File: config.mk
export PLATFORM = ihp-sg13g2
export DESIGN_NAME = frame_thresholder
export DESIGN_NICKNAME = d
export VERILOG_FILES = /design/src/rtl/frame_thresholder_pkg.sv /design/src/rtl/frame_thresholder_run_detector.sv /design/src/rtl/frame_thresholder.sv
export SDC_FILE = /design/constraint.sdc
export NUM_CORES = 1
export LEC_CHECK = 0
export BUFFER_PORTS_ARGS = -buffer_cell sg13g2_buf_2
export CORE_MARGIN = 24
export CORE_UTILIZATION = 45
export DETAILED_ROUTE_END_ITERATION = 16
export PLACE_DENSITY = 0.77
export SYNTH_ARGS = -nofsm -noshare
export SYNTH_HDL_FRONTEND = slang
export SYNTH_SLANG_ARGS = --single-unit
File: constraint.sdc
create_clock -name rx_std_clkout -period 3.3 [get_ports rx_std_clkout]
set_clock_uncertainty 0.1 [all_clocks]
set_input_delay 0.165 -clock rx_std_clkout [delete_from_list [all_inputs] [get_ports rx_std_clkout]]
set_output_delay 0.165 -clock rx_std_clkout [all_outputs]
set_load 0.03 [all_outputs]
File: src/rtl/frame_thresholder_pkg.sv
// Shared definitions for the framed-sample thresholder: default frame markers,
// FSM state encoding and trigger-mode encodings.
package frame_thresholder_pkg;

   localparam logic [15:0] START_WORD_DEF = 16'hDEAD;
   localparam logic [15:0] END_WORD_DEF   = 16'hBEEF;

   typedef enum logic [1:0] {
      ST_IDLE = 2'd0,
      ST_TS   = 2'd1,
      ST_DATA = 2'd2,
      ST_END  = 2'd3
   } fsm_state_t;

   typedef enum logic {
      MODE_ABOVE = 1'b0,
      MODE_BELOW = 1'b1
   } trig_mode_t;

endpackage

File: src/rtl/frame_thresholder_run_detector.sv
// Per-lane sample qualifier: strict threshold comparison, consecutive-run counter
// and a one-shot that allows at most one accepted hit per frame.
module thr_run_detector
   import frame_thresholder_pkg::*;
#(
   parameter int DATA_W = 16,
   parameter int CNT_W  = 4
) (
   input  logic              clk,
   input  logic              rst,
   input  logic              sample_valid,
   input  logic              clear,
   input  logic              fire,
   input  logic [DATA_W-1:0] sample,
   input  logic [DATA_W-1:0] threshold,
   input  logic              trig_mode,
   input  logic [CNT_W-1:0]  min_over,
   output logic              hit
);

   logic [CNT_W-1:0] run_cnt_reg;
   logic             fired_reg;
   logic             qualify;
   logic [CNT_W:0]   need;
   logic [CNT_W:0]   run_plus;

   always_comb begin
      qualify  = (trig_mode == MODE_BELOW) ? (sample < threshold) : (sample > threshold);
      need     = (min_over == '0) ? (CNT_W+1)'(1) : {1'b0, min_over};
      run_plus = {1'b0, run_cnt_reg} + (CNT_W+1)'(1);
      // Hit only on the sample where the run first reaches the target length.
      hit      = sample_valid && qualify && (run_plus == need) && !fired_reg;
   end

   always_ff @(posedge clk or posedge rst) begin
      if (rst) begin
         run_cnt_reg <= '0;
         fired_reg   <= 1'b0;
      end else if (clear) begin
         run_cnt_reg <= '0;
         fired_reg   <= 1'b0;
      end else begin
         if (sample_valid) begin
            if (!qualify)
               run_cnt_reg <= '0;
            else if (!(&run_cnt_reg))
               run_cnt_reg <= run_cnt_reg + CNT_W'(1);
         end
         if (fire)
            fired_reg <= 1'b1;
      end
   end

endmodule

File: src/rtl/frame_thresholder.sv
// Frame parser and trigger requester: tracks framed RX words, qualifies DATA
// samples through the run detector and handshakes a global trigger with holdoff.
module frame_thresholder
   import frame_thresholder_pkg::*;
#(
   parameter int              DATA_W      = 16,
   parameter int              SYNC_W      = 2,
   parameter int              FRAME_LEN   = 128,
   parameter logic [DATA_W-1:0] START_WORD = DATA_W'(START_WORD_DEF),
   parameter logic [DATA_W-1:0] END_WORD   = DATA_W'(END_WORD_DEF),
   parameter int              CNT_W       = 4,
   parameter int              HOLDOFF_CYC = 64,
   parameter int              IDX_W       = $clog2(FRAME_LEN)
) (
   input  logic              rx_std_clkout,
   input  logic              rst,
   input  logic [SYNC_W-1:0] rx_syncstatus,
   input  logic [SYNC_W-1:0] rx_datak,
   input  logic [DATA_W-1:0] RX_data,
   input  logic [DATA_W-1:0] threshold,
   input  logic              trig_mode,
   input  logic [CNT_W-1:0]  min_over,
   input  logic              Global_trigger_flag,
   output logic              set_global_trigger,
   output logic [DATA_W-1:0] time_stamp,
   output logic [IDX_W-1:0]  trig_index,
   output logic              frame_done,
   output logic [15:0]       frame_err_cnt
);

   localparam int HO_W = $clog2(HOLDOFF_CYC + 1);

   fsm_state_t        state_reg, state_next;
   logic [IDX_W-1:0]  idx_reg, idx_next;
   logic [DATA_W-1:0] ts_reg;
   logic [HO_W-1:0]   hold_reg;
   logic              set_reg;
   logic [DATA_W-1:0] time_stamp_reg;
   logic [IDX_W-1:0]  trig_index_reg;
   logic              frame_done_reg;
   logic [15:0]       err_reg;

   logic link_ok;
   logic frame_start, abort, end_ok, end_bad, ts_load;
   logic sample_valid, hit, fire;

   assign link_ok      = (&rx_syncstatus) && (rx_datak == '0);
   assign sample_valid = (state_reg == ST_DATA) && link_ok;

   always_comb begin
      state_next  = state_reg;
      idx_next    = idx_reg;
      frame_start = 1'b0;
      abort       = 1'b0;
      end_ok      = 1'b0;
      end_bad     = 1'b0;
      ts_load     = 1'b0;
      case (state_reg)
         ST_IDLE: begin
            if (link_ok && RX_data == START_WORD) begin
               state_next  = ST_TS;
               idx_next    = IDX_W'(1);
               frame_start = 1'b1;
            end
         end
         ST_TS: begin
            idx_next = idx_reg + IDX_W'(1);
            if (!link_ok) begin
               abort = 1'b1;
            end else begin
               ts_load    = 1'b1;
               state_next = ST_DATA;
            end
         end
         ST_DATA: begin
            idx_next = idx_reg + IDX_W'(1);
            if (!link_ok)
               abort = 1'b1;
            else if (idx_reg == IDX_W'(FRAME_LEN - 2))
               state_next = ST_END;
         end
         ST_END: begin
            state_next = ST_IDLE;
            idx_next   = '0;
            if (!link_ok)
               abort = 1'b1;
            else if (RX_data == END_WORD)
               end_ok = 1'b1;
            else
               end_bad = 1'b1;
         end
         default: begin
            state_next = ST_IDLE;
            idx_next   = '0;
         end
      endcase
      if (abort) begin
         state_next = ST_IDLE;
         idx_next   = '0;
      end
   end

   thr_run_detector #(
      .DATA_W (DATA_W),
      .CNT_W  (CNT_W)
   ) u_run_detector (
      .clk          (rx_std_clkout),
      .rst          (rst),
      .sample_valid (sample_valid),
      .clear        (frame_start || abort),
      .fire         (fire),
      .sample       (RX_data),
      .threshold    (threshold),
      .trig_mode    (trig_mode),
      .min_over     (min_over),
      .hit          (hit)
   );

   // The flag always wins over a same-cycle hit.
   assign fire = hit && (hold_reg == '0) && !set_reg && !Global_trigger_flag;

   always_ff @(posedge rx_std_clkout or posedge rst) begin
      if (rst) begin
         state_reg      <= ST_IDLE;
         idx_reg        <= '0;
         ts_reg         <= '0;
         hold_reg       <= '0;
         set_reg        <= 1'b0;
         time_stamp_reg <= '0;
         trig_index_reg <= '0;
         frame_done_reg <= 1'b0;
         err_reg        <= '0;
      end else begin
         state_reg      <= state_next;
         idx_reg        <= idx_next;
         frame_done_reg <= end_ok;
         if (ts_load)
            ts_reg <= RX_data;
         if (fire) begin
            set_reg        <= 1'b1;
            time_stamp_reg <= ts_reg;
            trig_index_reg <= idx_reg;
         end else if (Global_trigger_flag) begin
            set_reg <= 1'b0;
         end
         if (Global_trigger_flag)
            hold_reg <= HO_W'(HOLDOFF_CYC);
         else if (hold_reg != '0)
            hold_reg <= hold_reg - HO_W'(1);
         if ((abort || end_bad) && err_reg != 16'hFFFF)
            err_reg <= err_reg + 16'd1;
      end
   end

   assign set_global_trigger = set_reg;
   assign time_stamp         = time_stamp_reg;
   assign trig_index         = trig_index_reg;
   assign frame_done         = frame_done_reg;
   assign frame_err_cnt      = err_reg;

endmodule

==> run_results.csv, run 1 <==
group,metric,value,unit
sta,grt_setup_unrepaired,"no",
die,dieHeight,174,µm
grt,first_pass_grt_wire_length,22400,µm
die,core_area,0.0152,mm²
die,tapCellCount,0,
final_layout,final_layout_size_suffix_gt1_share,21.8,%
pwr,ir_worst_vdd,4340,µV
clock_network,cts_inserted_buffers,17,
grt,grt_max_degree,17,
grt,globalRoute.busiestLayer,"Metal2",
clock_network,clock_h_tree_levels,4,
final_layout,finish.net_count,548,
sta,period_needed,2300,ps
final_layout,multi_input_area,0.00305,mm²
detailed_routing,wl_metal2,8220,µm
final_layout,syn_to_final_growth,19.8,%
die,boundaryPins,85,
worst_setup_path,type_of_element_capturing_the_critical_path,"flop",
clock_network,clock-sinks,78,
detailed_routing,route.vias.total,3197,
die,design.die.area,0.0302,mm²
grt,total_track_usage,6.39,%
synth,ys_seq_elements,78,
clock_network,clk_latency,330,ps
sta,setup-violations-final,0,
final_layout,final_non_filler_cell_total,504,
final_layout,fin_area,0.00855,mm²
sta,max-slew-margin-rel,85.6,%
worst_hold_path,hold_end,"hold_reg[4]",
final_layout,antenna_cells,0,
final_layout,area.sequential,0.00382,mm²
detailed_routing,routed-wl-metal4,528,µm
detailed_routing,route.metal3.wl,5440,µm
sta,hold_violations,0,
place,finalWeightedCongestion,0.501,
final_layout,fillerInstances,778,
clock_network,cts_tree,"done",
detailed_routing,route.detailed.drc,0,
clock_network,ctsRootBufferMaster,"sg13g2_buf_4",
detailed_routing,initialDrtViolationCount,194,
grt,vias_in_the_first_global_route,3278,
clock_network,clock_path_buffers,2,
clock_network,post_cts.repair.setup_buffers,0,
grt,initial_antenna_violation_count,0,
run_status,run_status,"finished with violations",
synth,mappedNetlistNets,418,
detailed_routing,dr.pass1.iters,4,
place,number_of_cells_in_the_design_after_placement,469,
sta,fanout_violations,1,
grt,grt_overflow,0,
grt,metal3_usage,8.72,%
sta,setup-tns-final,0,ps
worst_setup_path,critPathArrivalTime,2400,ps
die,fp.dieW,174,µm
detailed_routing,post_drt_via_cell_ratio,6.34,
pwr,total_power,2090,µW
worst_hold_path,holdCritStartpoint,"Global_trigger_flag",
worst_setup_path,r2r_slack,1190,ps
place,detailedPlacementHpwl,11100,µm
synth,yosys_warnings,1,
synth,netlist_area,0.00713,mm²
clock_network,clk_pin_slew_worst_paths,30,ps
worst_setup_path,worst_r2r_startpoint,"hold_reg[0]",
worst_hold_path,holdCritPathClass,"in2reg",
worst_setup_path,critical_path_peak_fanout,8,
synth,seq_area_frac_synth,53.6,%
detailed_routing,final_antenna_net_count,0,
sta,final_max_slew_viol_count,0,
place,buffer_ports.inserted,84,
die,floorplan.initialDensity,46.9,%
synth,post_synthesis_mean_instance_area,19.1,µm²
detailed_routing,post_dr_wirelength_cell,28.2,µm
worst_setup_path,timing.reg2reg.worst_path_depth,9,
detailed_routing,wl,14200,µm
job,cap_viol_max_count,0,
grt,grt_use_metal2,17.7,%
worst_setup_path,startpoint_type,"primary input",
place,place_area,0.00788,mm²
sta,highest_attainable_clock_frequency,435,MHz
worst_setup_path,category_of_the_most_critical_setup_path,"in2reg",
worst_setup_path,cp_data_required_time,3410,ps
run_status,failed_checks,"fanout limit",
worst_setup_path,reg2reg_to,"trig_index[0]",
grt,globalRoutemetal4Util,0.203,%
synth,syn-instance-count,374,
die,floorplan.rows,32,
sta,worst_pin_slew,362,ps
pwr,powerDensity,244,mW/mm²
synth,synth_cell_types,33,
worst_hold_path,min_path_cells,3,
pwr,leakage,0.477,µW
sta,period_utilization,69.6,%
layer usage:
layer,part of all wire [%],up-vias
Metal1,-,1634
Metal2,58,1468
Metal3,38,93
Metal4,3.7,2
Metal5,0.028,-
what timing repair did:
action / 4_1_cts / 5_1_grt
gates resized for setup: 0 / 0
hold buffers: 16 / 0
endpoints found under the hold margin: 16 / 0
worst max-delay path, cell delays in order:
cell,delay (ps)
sg13g2_dlygate4sd3_1,360
sg13g2_buf_2,120
sg13g2_xnor2_1,100
sg13g2_nand4_1,120
sg13g2_nor4_1,300
sg13g2_nand4_1,250
sg13g2_nand4_1,100
sg13g2_mux2_1,160
sg13g2_buf_1,230
sg13g2_buf_1,270
sg13g2_mux2_1,220
cells in the final DEF (no fill, tap or decap):
master	instances
sg13g2_nor4_1	5
sg13g2_or2_2	1
sg13g2_nand2b_1	17
sg13g2_a22oi_1	3
sg13g2_nand4_1	14
sg13g2_a21oi_1	21
sg13g2_buf_2	84
sg13g2_inv_1	21
sg13g2_dfrbpq_1	78
sg13g2_or2_1	3
sg13g2_and3_1	3
sg13g2_and2_1	9
sg13g2_nor3_1	9
sg13g2_nor2b_1	14
sg13g2_dlygate4sd3_1	16
sg13g2_a221oi_1	5
sg13g2_nor2_2	1
sg13g2_xor2_1	3
sg13g2_buf_4	1
sg13g2_or3_1	3
sg13g2_and4_1	4
sg13g2_nor3_2	1
sg13g2_a21o_1	1
sg13g2_o21ai_1	27
sg13g2_nand3_1	16
sg13g2_xnor2_1	21
sg13g2_nand3b_1	4
sg13g2_nor2_1	15
sg13g2_buf_1	20
sg13g2_buf_8	16
sg13g2_mux2_2	5
sg13g2_mux2_1	38
sg13g2_or4_1	1
sg13g2_nand2_1	23
sg13g2_nor4_2	1
cell families after synthesis:
group | count (synthesis) | synth area share [%]
multiplexers | 43 | 11.1
flip-flops | 78 | 53.6
XOR/XNOR | 24 | 4.88
AO/OA/AOI/OAI | 57 | 7.76
AND/OR/NAND/NOR | 144 | 19.1
buffers and inverters | 28 | 3.66
cells in the mapped netlist:
cell type        number  area, µm²
sg13g2_or3_1          3       38.1
sg13g2_nor3_1         9       81.6
sg13g2_xor2_1         3       43.5
sg13g2_nor4_1         5       54.4
sg13g2_o21ai_1       27        245
sg13g2_or2_1          3       27.2
sg13g2_a221oi_1       5       72.6
sg13g2_buf_16         2       90.7
sg13g2_nand3_1       16        145
sg13g2_dfrbpq_1      78       3820
sg13g2_a21oi_1       21        191
sg13g2_xnor2_1       21        305
sg13g2_buf_8          1       23.6
sg13g2_nand3b_1       4       50.8
sg13g2_nor2_2         1       10.9
sg13g2_nor2b_1       14        127
sg13g2_buf_1          6       43.5
sg13g2_or2_2          1       10.9
sg13g2_a21o_1         1       12.7
sg13g2_nor4_2         1       21.8
sg13g2_and2_1         9       81.6
sg13g2_mux2_1        38        689
sg13g2_inv_1         19        103
sg13g2_nand4_1       14        152
sg13g2_nor2_1        15        109
sg13g2_or4_1          1       14.5
sg13g2_nor3_2         1       16.3
sg13g2_mux2_2         5       99.8
sg13g2_and4_1         4       58.1
sg13g2_a22oi_1        3       32.5
sg13g2_and3_1         3       38.1
sg13g2_nand2_1       23        167
sg13g2_nand2b_1      17        154
final cells by class:
type	instances	area share [%]
Multi-Input combinational cell	268	35.7
Inverter	19	1.21
Timing Repair Buffer	120	13.7
Clock inverter	2	0.127
Clock buffer	17	4.59
Sequential cell	78	44.7
how the worst max path moves through the flow:
stage	from	endpoint	cells past startpoint
final	RX_data[14]	trig_index[0]	11
after global placement	RX_data[14]	trig_index[0]	10
after CTS	RX_data[14]	trig_index[0]	11
after detailed placement	RX_data[14]	trig_index[0]	10
after global routing	RX_data[14]	trig_index[0]	11
after floorplan	rst	frame_done	1
power by group:
part           internal, µW  switching [µW]
logic                  74.7            74.1
registers              1320            21.4
clock network           366             234
total                  1760             329
metrics by stage:
stage	worst slack [ps]	hold slack (ps)	util, %
after floorplan	1470	164	-
after global placement	1180	176	51.8
after detailed placement	1090	187	51.8
after CTS	1040	38.5	56.2
after global routing	884	42.9	56.2
final	1000	52.3	56.2
(Power assumes the default switching activity.)
==> run 2, diff against run 1 <==
==> constraint.sdc (replaced) <==
create_clock -name rx_std_clkout -period 2.2 [get_ports rx_std_clkout]
set_clock_uncertainty 0.1 [all_clocks]
set_input_delay 0.11 -clock rx_std_clkout [delete_from_list [all_inputs] [get_ports rx_std_clkout]]
set_output_delay 0.11 -clock rx_std_clkout [all_outputs]
set_load 0.03 [all_outputs]
==> run 2 against run 1 <==
The flow still finishes with violations (fanout limit); global-route usage is 0.22 points higher; first-iteration DRC count is 5.7% higher; largest power group unchanged; largest cell class unchanged; via count is 1.3% higher; routed wire length is 2.5% higher; flip-flop and latch count stayed put; critical path type unchanged; critical path depth is 1 lower; total power is 51% higher.
==> run_results.csv, run 2 (synthesis gave the netlist of run 1 again) <==
group,metric,value,unit
run_status,run_status,"finished with violations",
run_status,failed_checks,"fanout limit",
clock_network,clk_latency,330,ps
sta,hold_violations,0,
final_layout,finalCoreUtilization,56.6,%
worst_setup_path,category_of_the_most_critical_setup_path,"in2reg",
sta,fanout_violations,1,
worst_setup_path,cp_data_required_time,2310,ps
sta,setup-violations-final,0,
die,design.die.area,0.0302,mm²
detailed_routing,routed-wl-metal4,617,µm
clock_network,post_cts.repair.setup_buffers,0,
final_layout,layout.cells.most_common,"sg13g2_buf_2",
pwr,powerDensity,365,mW/mm²
sta,grt_setup_unrepaired,"no",
worst_setup_path,critical_path_peak_fanout,7,
final_layout,finish.net_count,552,
sta,period_needed,1960,ps
clock_network,cts_tree,"done",
worst_setup_path,critPathArrivalTime,2070,ps
clock_network,ctsRootBufferMaster,"sg13g2_buf_4",
detailed_routing,route.vias.total,3237,
sta,period_utilization,89.0,%
sta,highest_attainable_clock_frequency,510,MHz
die,floorplan.initialDensity,46.9,%
grt,vias_in_the_first_global_route,3390,
die,floorplan.rows,32,
detailed_routing,final_antenna_net_count,0,
detailed_routing,initialDrtViolationCount,205,
grt,grt_overflow,0,
pwr,switchingPower,505,µW
pwr,leakage,0.468,µW
detailed_routing,post_drt_via_cell_ratio,6.37,
clock_network,clock-sinks,78,
sta,layout_setup_ws,241,ps
final_layout,layout.cells.most_common_list,"sg13g2_buf_2, sg13g2_dfrbpq_1, sg13g2_mux2_1",
die,tapCellCount,0,
clock_network,clock_path_buffers,2,
worst_setup_path,type_of_element_capturing_the_critical_path,"flop",
final_layout,syn_to_final_growth,20.6,%
place,place_area,0.00790,mm²
clock_network,clk_pin_slew_worst_paths,30,ps
pwr,fraction_of_power_consumed_by_the_clock_network,28.9,%
place,dpl_worst_slack,197,ps
pwr,ir_worst_vdd,6830,µV
final_layout,fin_area,0.00860,mm²
sta,worst_pin_slew,364,ps
worst_setup_path,startpoint_type,"primary input",
die,dieHeight,174,µm
worst_setup_path,worst_path_largest_cell_delay,350,ps
grt,first_pass_grt_wire_length,23000,µm
pwr,p_seq_share,63.8,%
die,boundaryPins,85,
pwr,p_int,2640,µW
detailed_routing,route.metal3.wl,5420,µm
grt,grt_max_degree,17,
final_layout,fillerInstances,809,
worst_setup_path,path_cells,"dlygate4sd3_1 -> buf_2 -> xnor2_1 -> nand4_1 -> nor4_2 -> nand4_1 -> nand4_1 -> mux2_1 -> buf_1 -> mux2_2",
clock_network,cts_inserted_buffers,17,
worst_hold_path,holdCritPathClass,"in2reg",
grt,total_track_usage,6.61,%
worst_setup_path,slowest_stage,"sg13g2_dlygate4sd3_1",
final_layout,antenna_cells,0,
final_layout,final_layout_size_suffix_gt1_share,21.9,%
job,cap_viol_max_count,0,
detailed_routing,wl_metal2,8510,µm
die,fp.dieW,174,µm
detailed_routing,route.detailed.drc,0,
worst_setup_path,timing.critical_path.mode_cell,"sg13g2_nand4_1",
die,core_area,0.0152,mm²
pwr,p_comb_share,7.3,%
place,buffer_ports.inserted,84,
sta,setup-tns-final,0,ps
clock_network,clock_h_tree_levels,4,
place,finalWeightedCongestion,0.512,
grt,initial_antenna_violation_count,0,
detailed_routing,post_dr_wirelength_cell,28.6,µm
detailed_routing,dr.pass1.iters,4,
detailed_routing,wl,14500,µm
place,detailedPlacementHpwl,11300,µm
sta,final_max_slew_viol_count,0,
sta,max-slew-margin-rel,85.5,%
pwr,netSwitchingFraction,16.0,%
[run 2: cell count changes in the layout (fill, tap and decap cells not counted)]
cell / previous run / this run
sg13g2_nor4_1: 5 / 4
sg13g2_buf_1: 20 / 22
sg13g2_nor4_2: 1 / 2
sg13g2_dlygate4sd3_1: 16 / 18
[run 2: cell type report]
type	instances	area, µm²	area share (%)
clock buffers	17	392	4.56
clock inverters	2	10.9	0.127
inverters	19	103	1.20
repair buffers	124	1220	14.1
flip-flops and latches	78	3820	44.4
multi-input cells	268	3060	35.6
[run 2: critical path: cells and delay by family]
family / cells / cell delay [ps]
xor+xnor: 1 / 110
simple gates: 4 / 720
mux: 2 / 430
buf+inv: 3 / 700
[run 2: per-stage QoR]
step	instances	hold WS, ps	power, µW
detailed placement	471	189	2230
finish	508	24.1	3140
global placement	471	176	2220
CTS	508	14.2	3160
floorplan	374	139	2160
global route	508	26.5	3250
[run 2: metal layers]
metal   share of wire (%)  global-route usage (%)
Metal3                 37                    8.83
Metal4                4.2                   0.407
Metal2                 59                    18.3
Metal5                  0                       0
[run 2: timing repair]
action / in CTS / in global routing
gates resized for setup: 0 / 1
hold buffers: 18 / 0
endpoints found under the hold margin: 28 / 0
endpoints found under the setup margin: 0 / 11
[run 2: worst paths after layout]
check / start / to / slack (ps) / cells after the start
hold reg to reg: frame_err_cnt[3] / frame_err_cnt[3] / 190 / 1
max in group asynchronous: rst / trig_index[2] / 1080 / 5
setup reg to reg: hold_reg[0] / time_stamp[14] / 290 / 8
min in group asynchronous: rst / ts_reg[3] / 370 / 3
hold / removal: trig_mode / u_run_detector.run_cnt_reg[0] / 20 / 4
setup / recovery: RX_data[14] / time_stamp[14] / 240 / 10
[run 2: power by group through the flow]
stage / logic, µW / registers (µW) / clock network, µW
2_1_floorplan: 135 / 2020 / 0
3_3_place_gp: 196 / 2020 / 0
3_5_place_dp: 204 / 2030 / 0
4_1_cts: 225 / 2010 / 929
5_1_grt: 252 / 2010 / 985
6_report: 229 / 2010 / 909
==> run 3, diff against run 2 <==
--- a/config.mk
+++ b/config.mk
@@ -6,10 +6,12 @@
 export NUM_CORES = 1
 export LEC_CHECK = 0
 export BUFFER_PORTS_ARGS = -buffer_cell sg13g2_buf_2
+export CELL_PAD_IN_SITES_DETAIL_PLACEMENT = 1
+export CELL_PAD_IN_SITES_GLOBAL_PLACEMENT = 2
 export CORE_MARGIN = 24
-export CORE_UTILIZATION = 45
+export CORE_UTILIZATION = 38
 export DETAILED_ROUTE_END_ITERATION = 16
-export PLACE_DENSITY = 0.77
+export PLACE_DENSITY = 0.91
 export SYNTH_ARGS = -nofsm -noshare
 export SYNTH_HDL_FRONTEND = slang
 export SYNTH_SLANG_ARGS = --single-unit
==> run 3 against run 2 <==
The flow still finishes with violations (fanout limit); fmax is 1.3% lower; worst hold slack barely moved; utilization shrank 8.9 points; sequential share of layout area decreased by 0.084 points; flip-flop and latch count did not move; design area increased by 0.19%.
==> run_results.csv, run 3 (synthesis gave the netlist of run 1 again) <==
group,metric,value,unit
run_status,run_status,"finished with violations",
run_status,failed_checks,"fanout limit",
die,tapCellCount,0,
worst_setup_path,path_buf_inv,3,
worst_setup_path,slowest_stage,"sg13g2_dlygate4sd3_1",
worst_setup_path,critPathArrivalTime,2100,ps
detailed_routing,route.detailed.drc,0,
worst_setup_path,worst_r2r_startpoint,"hold_reg[0]",
grt,vias_in_the_first_global_route,3546,
final_layout,finish.net_count,553,
detailed_routing,final_antenna_net_count,0,
worst_setup_path,startpoint_type,"primary input",
grt,total_track_usage,6.46,%
worst_setup_path,r2r_slack,310,ps
pwr,ir_worst_vdd,4130,µV
worst_hold_path,holdCritPathClass,"in2reg",
die,core_area,0.0181,mm²
detailed_routing,post_dr_wirelength_cell,30.8,µm
sta,fanout_violations,1,
detailed_routing,post_drt_via_cell_ratio,6.25,
detailed_routing,wl,15700,µm
final_layout,area.sequential,0.00382,mm²
worst_setup_path,critical_path_peak_fanout,6,
place,buffer_ports.inserted,84,
sta,setup-tns-final,0,ps
detailed_routing,routed-wl-metal4,58,µm
pwr,netSwitchingFraction,16.3,%
final_layout,layout.cells.most_common,"sg13g2_buf_2",
final_layout,antenna_cells,0,
sta,final_max_slew_viol_count,0,
clock_network,clk_latency,330,ps
die,design.die.area,0.0342,mm²
detailed_routing,route.metal3.wl,6020,µm
sta,period_needed,1990,ps
die,dieHeight,185,µm
clock_network,clock-sinks,78,
die,boundaryPins,85,
grt,grt_max_degree,17,
final_layout,multi_input_area,0.00306,mm²
place,dpl_worst_slack,90.8,ps
pwr,switchingPower,514,µW
sta,max-slew-margin-rel,83.0,%
grt,grt_overflow,0,
pwr,powerDensity,366,mW/mm²
die,floorplan.rows,35,
worst_setup_path,type_of_element_capturing_the_critical_path,"flop",
final_layout,final_layout_size_suffix_gt1_share,22.2,%
worst_hold_path,min_path_cells,4,
place,finalWeightedCongestion,0.507,
worst_setup_path,timing.critical_path.mode_cell,"sg13g2_nand4_1",
pwr,p_int,2640,µW
final_layout,layout.cells.most_common_list,"sg13g2_buf_2, sg13g2_dfrbpq_1, sg13g2_mux2_1",
pwr,leakage,0.598,µW
worst_hold_path,holdCritStartpoint,"trig_mode",
clock_network,cts_tree,"done",
die,floorplan.initialDensity,39.4,%
worst_setup_path,crit_cells,10,
clock_network,clock_h_tree_levels,4,
detailed_routing,route.vias.total,3179,
detailed_routing,wl_metal2,9600,µm
job,cap_viol_max_count,0,
detailed_routing,dr.pass1.iters,4,
sta,grt_setup_unrepaired,"no",
clock_network,cts_inserted_buffers,17,
worst_setup_path,timing.reg2reg.worst_path_depth,8,
clock_network,clk_pin_slew_worst_paths,40,ps
detailed_routing,initialDrtViolationCount,170,
worst_setup_path,cp_data_required_time,2320,ps
worst_setup_path,setup.worst_path.start,"RX_data[14]",
pwr,fraction_of_power_consumed_by_the_clock_network,29.1,%
final_layout,fillerInstances,1202,
grt,initial_antenna_violation_count,0,
die,fp.dieW,185,µm
final_layout,syn_to_final_growth,20.9,%
clock_network,clock_path_buffers,2,
worst_setup_path,worst_path_largest_cell_delay,360,ps
worst_setup_path,category_of_the_most_critical_setup_path,"in2reg",
sta,layout_setup_ws,215,ps
worst_setup_path,timing.critical_path.max_delay_family,"simple AND/OR/NAND/NOR gates",
pwr,p_seq_share,63.6,%
grt,first_pass_grt_wire_length,24900,µm
sta,setup-violations-final,0,
pwr,p_comb_share,7.3,%
worst_setup_path,path_cells,"dlygate4sd3_1 -> buf_2 -> xnor2_1 -> nand4_1 -> nor4_2 -> nand4_1 -> nand4_1 -> mux2_1 -> buf_1 -> mux2_2",
sta,worst_pin_slew,426,ps
place,detailedPlacementHpwl,12500,µm
sta,period_utilization,90.2,%
sta,hold_violations,0,
sta,highest_attainable_clock_frequency,504,MHz
clock_network,ctsRootBufferMaster,"sg13g2_buf_4",
## run 3: cell types whose count changed in the layout (fill, tap and decap cells not counted), sizes merged
cell  before  now
buf      123  124
## run 3: repair_timing
item / in CTS / in global routing
gates resized for setup: 0 / 1
hold endpoints to repair: 23 / 0
setup buffers: 0 / 0
setup endpoints to repair: 0 / 22
hold buffers: 18 / 0
## run 3: cell type report
| cell class | count | share of cell area (%) |
|---|---|---|
| sequential | 78 | 44.3 |
| multi-input combinational | 268 | 35.5 |
| timing repair buffer | 125 | 14.3 |
| clock buffer | 17 | 4.55 |
| inverter | 19 | 1.20 |
| clock inverter | 2 | 0.126 |
## run 3: path summary, 6_finish.rpt
| kind | end |
|---|---|
| min | u_run_detector.run_cnt_reg[0] |
| max | time_stamp[13] |
| min reg2reg | frame_err_cnt[3] |
| min in group asynchronous | time_stamp[8] |
| max in group asynchronous | trig_index[3] |
| max reg2reg | time_stamp[2] |
## run 3: worst min-delay path, stage by stage
cell	delay, ps
sg13g2_buf_2	70
sg13g2_inv_1	60
sg13g2_mux2_1	110
sg13g2_o21ai_1	60
## run 3: metal layers
| layer | share of wire, % | global-route usage (%) | up-vias |
|---|---|---|---|
| Metal1 | - | - | 1655 |
| Metal2 | 61 | 17.9 | 1500 |
| Metal3 | 38 | 8.94 | 22 |
| Metal4 | 0.37 | 0 | 2 |
| Metal5 | 0.045 | 0 | - |
## run 3: metrics by stage
step	util, %	area [µm²]	total power [µW]	hold WS, ps	std cells
after global placement	43.7	7910	2220	176	472
after CTS	47.6	8610	3170	10.9	509
after detailed placement	43.7	7910	2240	185	472
final	47.6	8620	3150	24.3	509
after floorplan	-	7130	2160	139	374
after global routing	47.6	8620	3260	22.9	509
## run 3: power by group through the flow
stage | registers [µW] | clock network (µW) | logic, µW
5_1_grt | 2010 | 993 | 257
3_3_place_gp | 2020 | 0 | 202
2_1_floorplan | 2020 | 0 | 135
6_report | 2010 | 917 | 231
4_1_cts | 2010 | 936 | 232
3_5_place_dp | 2030 | 0 | 211
